[src/rtl/traceback_unit.sv]
// Smith-Waterman traceback walker: reads pointer RAM from the max-score cell back to Nil/edge, one op per step.
// Direction encoding: 0 Nil, 1 Diagonal, 2 Left, 3 Above. Define TRACEBACK_STATS_EN to add diag_cnt/gap_cnt.
module traceback_unit #(
  parameter int len1    = 5,
  parameter int len2    = 5,
  parameter int MAXOPS  = len1 + len2,
  parameter int SCORE_W = 16,
  localparam int ROW_W  = $clog2(len1) + 1,
  localparam int COL_W  = $clog2(len2) + 1,
  localparam int STEP_W = $clog2(MAXOPS + 1),
  localparam int CNT_W  = $clog2(len1 + len2) + 1
) (
  input  logic                      clk,
  input  logic                      rst,
  input  logic                      start,
  input  logic [ROW_W-1:0]          start_row,
  input  logic [COL_W-1:0]          start_col,
  input  logic signed [SCORE_W-1:0] start_score,
  output logic                      rd_en,
  output logic [ROW_W-1:0]          rd_row,
  output logic [COL_W-1:0]          rd_col,
  input  logic [1:0]                rd_data,
  output logic                      op_valid,
  input  logic                      op_ready,
  output logic [1:0]                op_dir,
  output logic [ROW_W-1:0]          op_row,
  output logic [COL_W-1:0]          op_col,
  output logic                      op_last,
  output logic                      busy,
  output logic                      done
`ifdef TRACEBACK_STATS_EN
  ,
  output logic [CNT_W-1:0]          diag_cnt,
  output logic [CNT_W-1:0]          gap_cnt
`endif
);

  typedef enum logic [1:0] {
    DIR_NIL   = 2'd0,
    DIR_DIAG  = 2'd1,
    DIR_LEFT  = 2'd2,
    DIR_ABOVE = 2'd3
  } dir_e;

  typedef enum logic [2:0] {
    S_IDLE,
    S_READ,
    S_WAIT,
    S_EMIT,
    S_FINISH
  } state_e;

  localparam logic signed [SCORE_W-1:0] ZERO_SCORE = '0;
  localparam logic [STEP_W-1:0]         LAST_STEP  = STEP_W'(MAXOPS - 1);

  state_e             r_state;
  state_e             w_next_state;
  logic [ROW_W-1:0]   r_row;
  logic [COL_W-1:0]   r_col;
  dir_e               r_dir;
  logic [STEP_W-1:0]  r_step;

  logic [ROW_W-1:0]   w_next_row;
  logic [COL_W-1:0]   w_next_col;
  logic               w_last;
  logic               w_start_go;
  logic               w_start_skip;
  logic               w_handshake;

  // A walk needs a positive score and a cell off both boundaries; anything else finishes empty.
  assign w_start_go   = start && (start_score > ZERO_SCORE) &&
                        (start_row != '0) && (start_col != '0);
  assign w_start_skip = start && !w_start_go;
  assign w_handshake  = (r_state == S_EMIT) && op_ready;

  always_comb begin
    w_next_row = r_row;
    w_next_col = r_col;
    case (r_dir)
      DIR_DIAG: begin
        w_next_row = r_row - ROW_W'(1);
        w_next_col = r_col - COL_W'(1);
      end
      DIR_ABOVE: w_next_row = r_row - ROW_W'(1);
      DIR_LEFT:  w_next_col = r_col - COL_W'(1);
      default: ;
    endcase
  end

  // EMIT is only entered with a non-Nil pointer on a cell with r,c >= 1, so the decrements cannot wrap.
  assign w_last = (w_next_row == '0) || (w_next_col == '0) || (r_step == LAST_STEP);

  always_ff @(posedge clk or posedge rst) begin
    if (rst) r_state <= S_IDLE;
    else     r_state <= w_next_state;
  end

  always_comb begin
    w_next_state = r_state;
    case (r_state)
      S_IDLE: begin
        if (w_start_go)        w_next_state = S_READ;
        else if (w_start_skip) w_next_state = S_FINISH;
      end
      S_READ: w_next_state = S_WAIT;
      S_WAIT: begin
        if (dir_e'(rd_data) == DIR_NIL) w_next_state = S_FINISH;
        else                            w_next_state = S_EMIT;
      end
      S_EMIT: begin
        if (w_handshake) w_next_state = w_last ? S_FINISH : S_READ;
      end
      S_FINISH: w_next_state = S_IDLE;
      default:  w_next_state = S_IDLE;
    endcase
  end

  always_ff @(posedge clk or posedge rst) begin
    if (rst) begin
      r_row  <= '0;
      r_col  <= '0;
      r_dir  <= DIR_NIL;
      r_step <= '0;
    end else begin
      case (r_state)
        S_IDLE: begin
          if (w_start_go) begin
            r_row  <= start_row;
            r_col  <= start_col;
            r_step <= '0;
          end
        end
        S_WAIT: r_dir <= dir_e'(rd_data);
        S_EMIT: begin
          if (w_handshake && !w_last) begin
            r_row  <= w_next_row;
            r_col  <= w_next_col;
            r_step <= r_step + STEP_W'(1);
          end
        end
        default: ;
      endcase
    end
  end

  assign rd_en    = (r_state == S_READ);
  assign rd_row   = r_row;
  assign rd_col   = r_col;
  assign op_valid = (r_state == S_EMIT);
  assign op_dir   = r_dir;
  assign op_row   = r_row;
  assign op_col   = r_col;
  assign op_last  = (r_state == S_EMIT) && w_last;
  assign busy     = (r_state != S_IDLE);
  assign done     = (r_state == S_FINISH);

`ifdef TRACEBACK_STATS_EN
  logic [CNT_W-1:0] r_diag_cnt;
  logic [CNT_W-1:0] r_gap_cnt;

  always_ff @(posedge clk or posedge rst) begin
    if (rst) begin
      r_diag_cnt <= '0;
      r_gap_cnt  <= '0;
    end else if ((r_state == S_IDLE) && start) begin
      r_diag_cnt <= '0;
      r_gap_cnt  <= '0;
    end else if (w_handshake) begin
      if (r_dir == DIR_DIAG) r_diag_cnt <= r_diag_cnt + CNT_W'(1);
      else                   r_gap_cnt  <= r_gap_cnt + CNT_W'(1);
    end
  end

  assign diag_cnt = r_diag_cnt;
  assign gap_cnt  = r_gap_cnt;
`endif

  a_op_hold: assert property (@(posedge clk) disable iff (rst)
    (op_valid && !op_ready) |=> (op_valid && $stable(op_dir) && $stable(op_row) &&
                                 $stable(op_col) && $stable(op_last)));

  a_no_read_in_emit: assert property (@(posedge clk) disable iff (rst)
    !(rd_en && op_valid));

endmodule
[config.mk]
export PLATFORM = asap7
export DESIGN_NAME = traceback_unit
export DESIGN_NICKNAME = d
export VERILOG_FILES = /design/src/rtl/traceback_unit.sv
export SDC_FILE = /design/constraint.sdc
export NUM_CORES = 1
export LEC_CHECK = 0
export BUFFER_PORTS_ARGS = -buffer_cell BUFx4_ASAP7_75t_R
export CAP_MARGIN = 10
export CORE_UTILIZATION = 44
export CORNER = BC
export DETAILED_ROUTE_END_ITERATION = 8
export MAX_ROUTING_LAYER = M5
export PLACE_DENSITY_LB_ADDON = 0.3
export SYNTH_ARGS = -nofsm -noshare
export SYNTH_HDL_FRONTEND = slang
export SYNTH_SLANG_ARGS = --single-unit
[constraint.sdc]
# times in ps, capacitances in fF
create_clock -name clk -period 440 [get_ports clk]
set_input_delay 22 -clock clk [delete_from_list [all_inputs] [get_ports clk]]
set_output_delay 22 -clock clk [all_outputs]
set_load 2 [all_outputs]
==> impl_results.md, run 1 <==
- GP Congestion: 0.5872
- Startpoint Class: register
- Remaining Overflow, GRT: 0
- Placed wire-length estimate: roughly 360 microns
- Power per Cell Area: 16840 nW/um^2
- Crit path cell chain: INVx1 -> OR3x1 -> INVx2 -> AO22x2 -> NAND2x1 -> AO22x1
- CORE AREA: roughly 40 sq um
- Setup bufs post-CTS: 0
- Cell count along the critical path: 6
- Fin crit period: 283.4 ps
- I/O Buffers: 52
- RSZ-0062 raised after global routing: no
- CTS max path bufs: 2
- Remaining DRCs: 0
- H-tree depth: 1
- XOR/XNOR share of the synthesized area: between 2 and 3%
- Share of cells above drive strength 1: 34.60%
- Tightest Pin Transition: roughly 110 ps
- Buf/Inv on CP: 2
- I/O pin count: 53
- Worst-Skew Late Latency: 34 ps
- Hold Fails Final Rpt: 0
- Worst Path Required: 461 ps
- Fmax: between 3000 and 4000 MHz
- VDD IR max: a little under 5 mV
- Largest family of logic cells by synthesized area: compound AO/OA/AOI/OAI gates
- Total power: 0.4250 mW
- Crit end category: register
- Number of gates resized after cts: 0
- Share of the synthesized area in the top cell type: around 34%
- Layout net count: 242
- Endpoints failing setup: 0
- Clock root cell: BUFx2
- Initial core utilization: 46.45%
- Mapped Avg Cell Area: 0.1222 sq um
- Synth-to-Final Area Change: 35.02%
- Max incr delay on CP: ~57 ps
- Cts bufs inserted: 3
- First-pass GRT wire length: 704 microns
- Unique masters post-synth: 29
- Largest net degree at the start of global routing: 22
- Synth Warn #: 1
- Drt total wl: 437 microns
- Hold_buf cts: 0
- Post-Syn Area: 18.69 sq um
- Slew Limit Fails: 0
- Simple-gate share of the synthesized area: 19.73%
- Leading post-synthesis cells by cell area: DFFASRHQNx1, AOI21x1, INVx1
- Clock tree from TritonCTS: built
- Syn Inst Count: 153
- Critical path class: reg2reg
- DRT iter0 DRCs: 49
- Vias: 1649
- Critical Path AT: 304 ps
- Die H: ~8.5 microns
- Complex-gate fraction of the synthesized area: between 20% and 30%
- Post-synthesis register bit count: 17
- WL/cell: 1.700 microns
- Status: completed
- Pleak: roughly 13 nW
- Row cnt: 23
- CP delay by family, top: simple AND/OR/NAND/NOR gates
- TritonCTS Sinks: 17
- Number of max-cap violations: 0
- Sequential share of the synthesized area: 34.48%
- Post-synthesis adder-cell area fraction: 0%
- Max stage delay cell, worst path: AO22x2
- Clock Pin Slew Worst Setup and Hold Paths: about 25 ps
- Die area: 72.54 sq um
- Relative slew margins: 66.35%
- Vias in the first global route: about 1600
- Fin worst setup slack: 156.6 ps
- Fin Setup TNS: 0 ps
- Hold Crit Depth: 2
- Worst Hold Class: in2reg
- Antenna Nets Post-Route: 0
- Post-DR vias/cell: 6.416
- GRT Overall Usage: 10.26%
- Period utilization: between 60% and 70%
- Die width: 8.517 microns
- Crit-path max FO: 21
- # diodes: 0
- Area leader, netlist: DFFASRHQNx1
- DP Worst Slack: 163.7 ps
- First drt pass iteration count: 2
- Reg2Reg Depth: 6
- Clk_skew: 2.864 ps
-- layout by cell type (no fill, tap or decap), drive strengths merged --
master	count
AND2	5
AND3	9
AND4	6
AO21	10
AO22	2
AO221	1
AO32	6
AOI21	17
AOI211	1
BUF	56
DFFASRHQN	17
INV	30
NAND2	3
NOR2	4
OA21	4
OA211	3
OA33	1
OAI21	3
OR3	7
OR4	5
OR5	1
TIEHI	17
XNOR2	2
XOR2	1
-- registers in the layout, indices dropped and copies added, names as in the netlist --
name	count
op_row	4
r_state	3
op_col	4
r_step	4
op_dir	2
-- layer usage --
metal | share of wire, % | wire length (microns) | track usage, % | vias up
M4 | 8.9 | 39 | 2.918 | 29
M3 | 49 | 213 | 15.70 | 113
M1 | - | - | - | 622
M7 | 0 | 0 | - | -
M2 | 36 | 159 | 17.02 | 885
M5 | 5.5 | 24 | 2.750 | 0
M6 | 0 | 0 | - | 0
-- per-stage QoR --
step | cell area, sq um | hold slack (ps) | cells | util, %
CTS | 25.24 | 12.86 | 257 | 62.72
global placement | 24.79 | 49.43 | 253 | 61.59
floorplan | 19.39 | 30.49 | 169 | -
global route | 25.24 | 12.15 | 257 | 62.72
detailed placement | 24.79 | 50.01 | 253 | 61.59
finish | 25.24 | 12.95 | 257 | 62.72
-- worst reg2reg max path, stage by stage, from the launching register on --
cell and delay, ps:
DFFASRHQNx1 54, INVx1 14, OR3x1 54, INVx2 34, AO22x2 57, NAND2x1 34
AO22x1 24
-- kinds of logic (layout without fill, tap and decap cells) --
group | Yosys count | after routing
other cells | 1 | 17
flops | 17 | 17
buf+inv | 44 | 86
simple gates | 40 | 40
compound gates | 48 | 48
xor+xnor | 3 | 3
-- synthesized netlist by cell type --
cell and instances:
AO221x1 1, OR3x1 7, AO21x1 10, NOR2x1 4, NAND2x1 3, OA21x2 4, BUFx4f 1, INVx2 2
AOI211x1 1, AND3x1 9, AOI21x1 17, BUFx12f 1, AND2x2 5, OR4x1 5, AO22x2 1, XNOR2x2 1
XNOR2x1 1, AND4x1 6, AO22x1 1, OA211x2 3, DFFASRHQNx1 17, OA33x2 1, OR5x1 1, INVx1 28
XOR2x1 1, OAI21x1 3, AO32x1 6, TIEHIx1 1, BUFx2 12
-- cell type report --
cell class                 count  area (sq um)
timing repair buffer          52         5.307
sequential                    17         6.444
multi-input combinational     91         9.608
clock buffer                   4        0.4520
tie                           17        0.7436
inverter                      30         1.341
fill                         225         15.00
tap                           46         1.341
-- power breakdown --
| group | total, mW | leakage, nW | internal, mW | switching (mW) |
|---|---|---|---|---|
| Clock | 0.0447 | 0.359 | 0.0246 | 0.0201 |
| Combinational | 0.268 | 10.8 | 0.133 | 0.135 |
| Sequential | 0.112 | 1.93 | 0.0852 | 0.0271 |
-- final timing paths --
| kind | start | end | slack (ps) |
|---|---|---|---|
| max in group asynchronous | rst | op_row[3] | 406 |
| worst min-delay path | start | r_state[2] | 13 |
| worst min register to register | op_row[2] | op_row[2] | 51 |
| worst max-delay path | r_state[2] | r_step[0] | 157 |
| worst max register to register | r_state[2] | r_step[0] | 157 |
| min in group asynchronous | rst | r_step[2] | 15 |
Power figures use the tool's default switching activity.
==> run 2, diff against run 1 <==
Clock period 440 ps to 250 ps, I/O delays scaled along.
==> run 2 against run 1 <==
  * Cell count grew 1.2%
  * Worst setup slack got worse by 130 ps
  * Fmax up 27%
  * Register-to-register slack got worse by 130 ps
  * Critical path type unchanged
  * Largest cell class unchanged
  * Largest power group unchanged
==> impl_results.md, run 2 (synthesis gave the netlist of run 1 again) <==
- Worst Hold Class: in2reg
- Clk_skew: 2.492 ps (-0.3716 ps)
- Die area: 72.54 sq um (unchanged)
- End of the critical path: op_row[3]
- I/O Buffers: 52 (unchanged)
- VDD IR max: 7.052 mV (+44%)
- Power per Cell Area: 28820 nW/um^2 (+71%)
- Buf/Inv on CP: 1 (-1)
- RSZ-0062 raised after global routing: no
- Most frequent cells in the layout: BUFx4, INVx1, AOI21x1, DFFASRHQNx1, TIEHIx1
- Critical path class: reg2reg
- # diodes: 0 (unchanged)
- DRT iter0 DRCs: 41 (-16%)
- Fin crit period: 223.3 ps (-60.05 ps)
- CORE AREA: 40.24 sq um (unchanged)
- CTS max path bufs: 2 (unchanged)
- Reg2Reg Depth: 7 (+1)
- Final Non-Filler Cells: 260 (+1.2%)
- Relative slew margins: 66.68% (+0.33 points)
- Synth-to-Final Area Change: 35.57%
- Remaining Overflow, GRT: 0 (unchanged)
- Post-Place Cells: 256 (+1.2%)
- End of the worst register-to-register path: op_row[3]
- Vias: 1644 (-0.30%)
- Tightest Pin Transition: 106.6 ps (-1.044 ps)
- Placed wire-length estimate: 373.1 microns (+2.8%)
- DP Worst Slack: 30.91 ps (-132.8 ps)
- Slew Limit Fails: 0 (unchanged)
- Critical Path AT: 244 ps (-61 ps)
- GRT Overall Usage: 10.82% (+0.56 points)
- Max stage delay cell, worst path: DFFASRHQNx1
- Initial core utilization: 46.45% (unchanged)
- Die width: 8.517 microns (unchanged)
- WL/cell: 1.754 microns (+3.1%)
- TritonCTS Sinks: 17 (unchanged)
- CP delay by family, top: compound AO/OA/AOI/OAI gates
- Worst flop-to-flop path startpoint: op_dir[0]
- Most common cell after layout, fill and taps aside: BUFx4
- Period utilization: 89.33% (+25 points)
- FF-to-FF setup slack: 27 ps (-130 ps)
- Post-DR vias/cell: 6.323 (-1.5%)
- Setup bufs post-CTS: 0 (unchanged)
- Clock root cell: BUFx2
- Row cnt: 23 (unchanged)
- Number of max-cap violations: 0 (unchanged)
- Worst Path Required: 270 ps (-191 ps)
- Number of gates resized after cts: 0 (unchanged)
- Critical Path Most Common Cell: AOI21x1
- Status: completed
- Cts bufs inserted: 3 (unchanged)
- GP Congestion: 0.6059 (+3.2%)
- H-tree depth: 1 (unchanged)
- First-pass GRT wire length: 744 microns (+5.7%)
- Crit path cell chain: XOR2x1 -> XNOR2x1 -> AOI211x1 -> AO22x2 -> BUFx3 -> AOI21x1 -> AOI21x1
- Hold_buf cts: 0 (unchanged)
- Total power: 0.7304 mW (+72%)
- Endpoints failing setup: 0 (unchanged)
- Drt total wl: 456 microns (+4.3%)
- Min Hold Slack: 5.181 ps (-7.772 ps)
- Pleak: 13.19 nW (+0.87%)
- Largest net degree at the start of global routing: 21 (-4.5%)
- Crit end category: register
- Fin Setup TNS: 0 ps (unchanged)
- Crit-path max FO: 9 (-57%)
- Remaining DRCs: 0 (unchanged)
- Worst-Skew Late Latency: 33 ps (about the same)
- Clock tree from TritonCTS: built
- First drt pass iteration count: 3 (+1)
- Layout net count: 245 (+1.2%)
- Clock Pin Slew Worst Setup and Hold Paths: 23 ps (-2 ps)
- Vias in the first global route: 1647 (+4.1%)
- I/O pin count: 53 (unchanged)
- Fmax: 4478 MHz (+27%)
- Hold Crit Depth: 2 (unchanged)
- Hold Fails Final Rpt: 0 (unchanged)
- Startpoint Class: register
- Fin worst setup slack: 26.67 ps (-129.9 ps)
- Share of cells above drive strength 1: 35.51% (+0.92 points)
- Die H: 8.517 microns (unchanged)
- Cell count along the critical path: 7 (+1)
- Antenna Nets Post-Route: 0 (unchanged)
- CP startpoint: op_dir[0]
- Max incr delay on CP: 54 ps (-3 ps)
[run 2: area by class of cell]
class,count,area [sq um]
Fill cell,220,14.90
Multi-Input combinational cell,91,9.608
Sequential cell,17,6.444
Timing Repair Buffer,55,5.570
Inverter,30,1.341
Tap cell,46,1.341
Tie cell,17,0.7436
Clock buffer,4,0.2916
[run 2: worst min path at each step]
stage          start          to  slack (ps)
2_1_floorplan    rst   op_col[0]          21
3_3_place_gp   start  r_state[2]          42
3_5_place_dp   start  r_state[2]          43
4_1_cts        start  r_state[2]           5
5_1_grt        start  r_state[2]           5
6_report       start  r_state[2]           5
[run 2: per-stage QoR]
step | cell area, sq um | util, %
5_1_grt | 25.34 | 62.97
3_3_place_gp | 25.05 | 62.25
2_1_floorplan | 19.39 | -
6_report | 25.34 | 62.97
3_5_place_dp | 25.05 | 62.25
4_1_cts | 25.34 | 62.97
[run 2: layer usage]
layer  GRT usage, %  routed length [microns]  vias up
M1                -                        -      627
M2            16.92                      155      850
M3            17.25                      226      135
M4            3.335                       47       32
M5            2.875                       27        0
M6                -                        0        0
M7                -                        0        -
[run 2: where the power goes]
group	total (mW)	switching, mW	internal [mW]
logic	0.477	0.238	0.240
clock network	0.0545	0.0331	0.0214
registers	0.199	0.0486	0.150
==> run 3, diff against run 2 <==
Settings changed: CELL_PAD_IN_SITES_DETAIL_PLACEMENT set to 1, CELL_PAD_IN_SITES_GLOBAL_PLACEMENT set to 1, CORE_UTILIZATION 44 to 34.
==> run 3 against run 2 <==
  * Hold slack better by 0.43 ps
  * Sequential power hardly changed
  * Critical path depth stayed put
  * First-iteration DRC count is 54% lower
==> impl_results.md, run 3 (synthesis gave the netlist of run 1 again) <==
- Status: completed
- Reg2Reg Depth: 7 (unchanged)
- M4 wire len: 39 microns (-17%)
- WL/cell: 1.854 microns (+5.7%)
- VDD IR max: 3.755 mV (-47%)
- Layout net count: 245 (unchanged)
- Drt total wl: 497 microns (+9.0%)
- Antenna Nets Post-Route: 0 (unchanged)
- M2 wire length: 170 microns (+9.7%)
- Most frequent cells in the layout: BUFx4, INVx1, AOI21x1, DFFASRHQNx1, TIEHIx1
- Max stage delay cell, worst path: DFFASRHQNx1
- Synth-to-Final Area Change: 36.81%
- M3 WL: 258 microns (+14%)
- CTS max path bufs: 2 (unchanged)
- H-tree depth: 1 (unchanged)
- Clk pwr share: 7.6% (about the same)
- First drt pass iteration count: 2 (-1)
- Buf/Inv on CP: 1 (unchanged)
- GP Congestion: 0.5737 (-5.3%)
- Number of gates resized after cts: 0 (unchanged)
- Worst Path Required: 272 ps (about the same)
- Fmax: 4402 MHz (-1.7%)
- Worst flop-to-flop path startpoint: op_dir[0]
- End of the critical path: op_row[3]
- Share of cells above drive strength 1: 35.51% (unchanged)
- Relative slew margins: 65.74% (-0.93 points)
- Worst-Skew Late Latency: 33 ps (about the same)
- FF-to-FF setup slack: 23 ps (-4 ps)
- Crit path cell chain: XOR2x1 -> XNOR2x1 -> AOI211x1 -> AO22x2 -> BUFx3 -> AOI21x1 -> AOI21x1
- Sw power: 0.3213 mW (+0.60%)
- CORE AREA: 53.54 sq um (+33%)
- Period utilization: 90.86% (+1.5 points)
- Post-DR vias/cell: 6.269 (-0.86%)
- Vias in the first global route: 1647 (unchanged)
- Vias: 1680 (+2.2%)
- GRT Overall Usage: 9.216% (-1.6 points)
- Endpoints failing setup: 0 (unchanged)
- Die H: 9.414 microns (+11%)
- Setup bufs post-CTS: 0 (unchanged)
- Row cnt: 27 (+17%)
- TritonCTS Sinks: 17 (unchanged)
- Number of max-cap violations: 0 (unchanged)
- Top layer in use: M5
- Worst Hold Class: in2reg
- Placed wire-length estimate: 410 microns (+9.9%)
- Clock Pin Slew Worst Setup and Hold Paths: 23 ps (about the same)
- Most common cell after layout, fill and taps aside: BUFx4
- Cts bufs inserted: 3 (unchanged)
- DRT iter0 DRCs: 19 (-54%)
- Largest net degree at the start of global routing: 21 (unchanged)
- # diodes: 0 (unchanged)
- Crit end category: register
- Total power: 0.7324 mW (+0.27%)
- End-of-flow core utilization: 47.77% (-15 points)
- Fin Setup TNS: 0 ps (unchanged)
- Fin crit period: 227.2 ps (+3.826 ps)
- Hold_buf cts: 0 (unchanged)
- Clk_skew: 2.546 ps (+0.05379 ps)
- Critical Path Most Common Cell: AOI21x1
- Slew Limit Fails: 0 (unchanged)
- Die width: 9.414 microns (+11%)
- First-pass GRT wire length: 784 microns (+5.4%)
- Tightest Pin Transition: 109.6 ps (+2.984 ps)
- Die area: 88.62 sq um (+22%)
- Sequential fraction of design power: 27.1% (about the same)
- Finished Cell Area: 25.57 sq um (+0.92%)
- Placed Instance Area: 25.28 sq um (+0.93%)
- Clock tree from TritonCTS: built
- Initial core utilization: 34.91% (-12 points)
- Pleak: 13.19 nW (unchanged)
- End of the worst register-to-register path: op_row[3]
- RSZ-0062 raised after global routing: no
- I/O Buffers: 52 (unchanged)
- Remaining Overflow, GRT: 0 (unchanged)
- Combinational power share: 65.3% (about the same)
- Cell count along the critical path: 7 (unchanged)
- Remaining DRCs: 0 (unchanged)
- I/O pin count: 53 (unchanged)
- Critical Path AT: 249 ps (+5 ps)
- Hold Crit Depth: 2 (unchanged)
- CP startpoint: op_dir[0]
- Startpoint Class: register
- Max incr delay on CP: 54 ps (about the same)
- Internal cell power: 0.4111 mW (about the same)
- Power per Cell Area: 28640 nW/um^2 (-0.65%)
- Critical path class: reg2reg
- CP delay by family, top: compound AO/OA/AOI/OAI gates
- Clock root cell: BUFx2
- Hold Fails Final Rpt: 0 (unchanged)
- Net Sw Frac: 43.87% (+0.14 points)
- Crit-path max FO: 10 (+1)
==> run 3: cell counts in the layout (fill, tap and decap cells not counted) <==
Identical to the previous run, type by type.
==> run 3: layout make-up <==
type                            instances  area [sq um]
Timing Repair Buffer                   55         5.570
Tap cell                               54         1.575
Clock buffer                            4        0.2916
Tie cell                               17        0.7436
Inverter                               30         1.341
Fill cell                             392         27.96
Sequential cell                        17         6.444
Multi-Input combinational cell         91         9.608
==> run 3: worst min path at each step <==
| stage | from | to | slack (ps) |
|---|---|---|---|
| after floorplan | rst | op_col[0] | 21 |
| after global placement | start | r_state[2] | 43 |
| after detailed placement | start | r_state[2] | 44 |
| after CTS | start | r_state[2] | 5 |
| after global routing | start | r_state[2] | 4 |
| final | start | r_state[2] | 6 |
==> run 3: routing by layer <==
metal	GRT usage, %	vias up
M1	-	628
M2	13.57	908
M3	15.05	114
M4	2.608	30
M5	3.116	0
M6	-	0
M7	-	-
==> run 3: stage by stage <==
| step | instances | setup slack (ps) | hold slack, ps |
|---|---|---|---|
| finish | 268 | 22.84 | 5.612 |
| global route | 268 | 15.77 | 3.579 |
| CTS | 268 | 22.24 | 4.920 |
| detailed placement | 264 | 25.55 | 43.68 |
| global placement | 264 | 33.50 | 43.19 |
| floorplan | 169 | 42.91 | 20.99 |
==> run 3: power groups by stage <==
stage | registers [mW] | clock network [mW] | logic [mW]
4_1_cts | 0.198 | 0.0563 | 0.483
5_1_grt | 0.202 | 0.0594 | 0.500
3_5_place_dp | 0.201 | 0 | 0.482
2_1_floorplan | 0.189 | 0 | 0.365
6_report | 0.198 | 0.0559 | 0.478
3_3_place_gp | 0.200 | 0 | 0.472
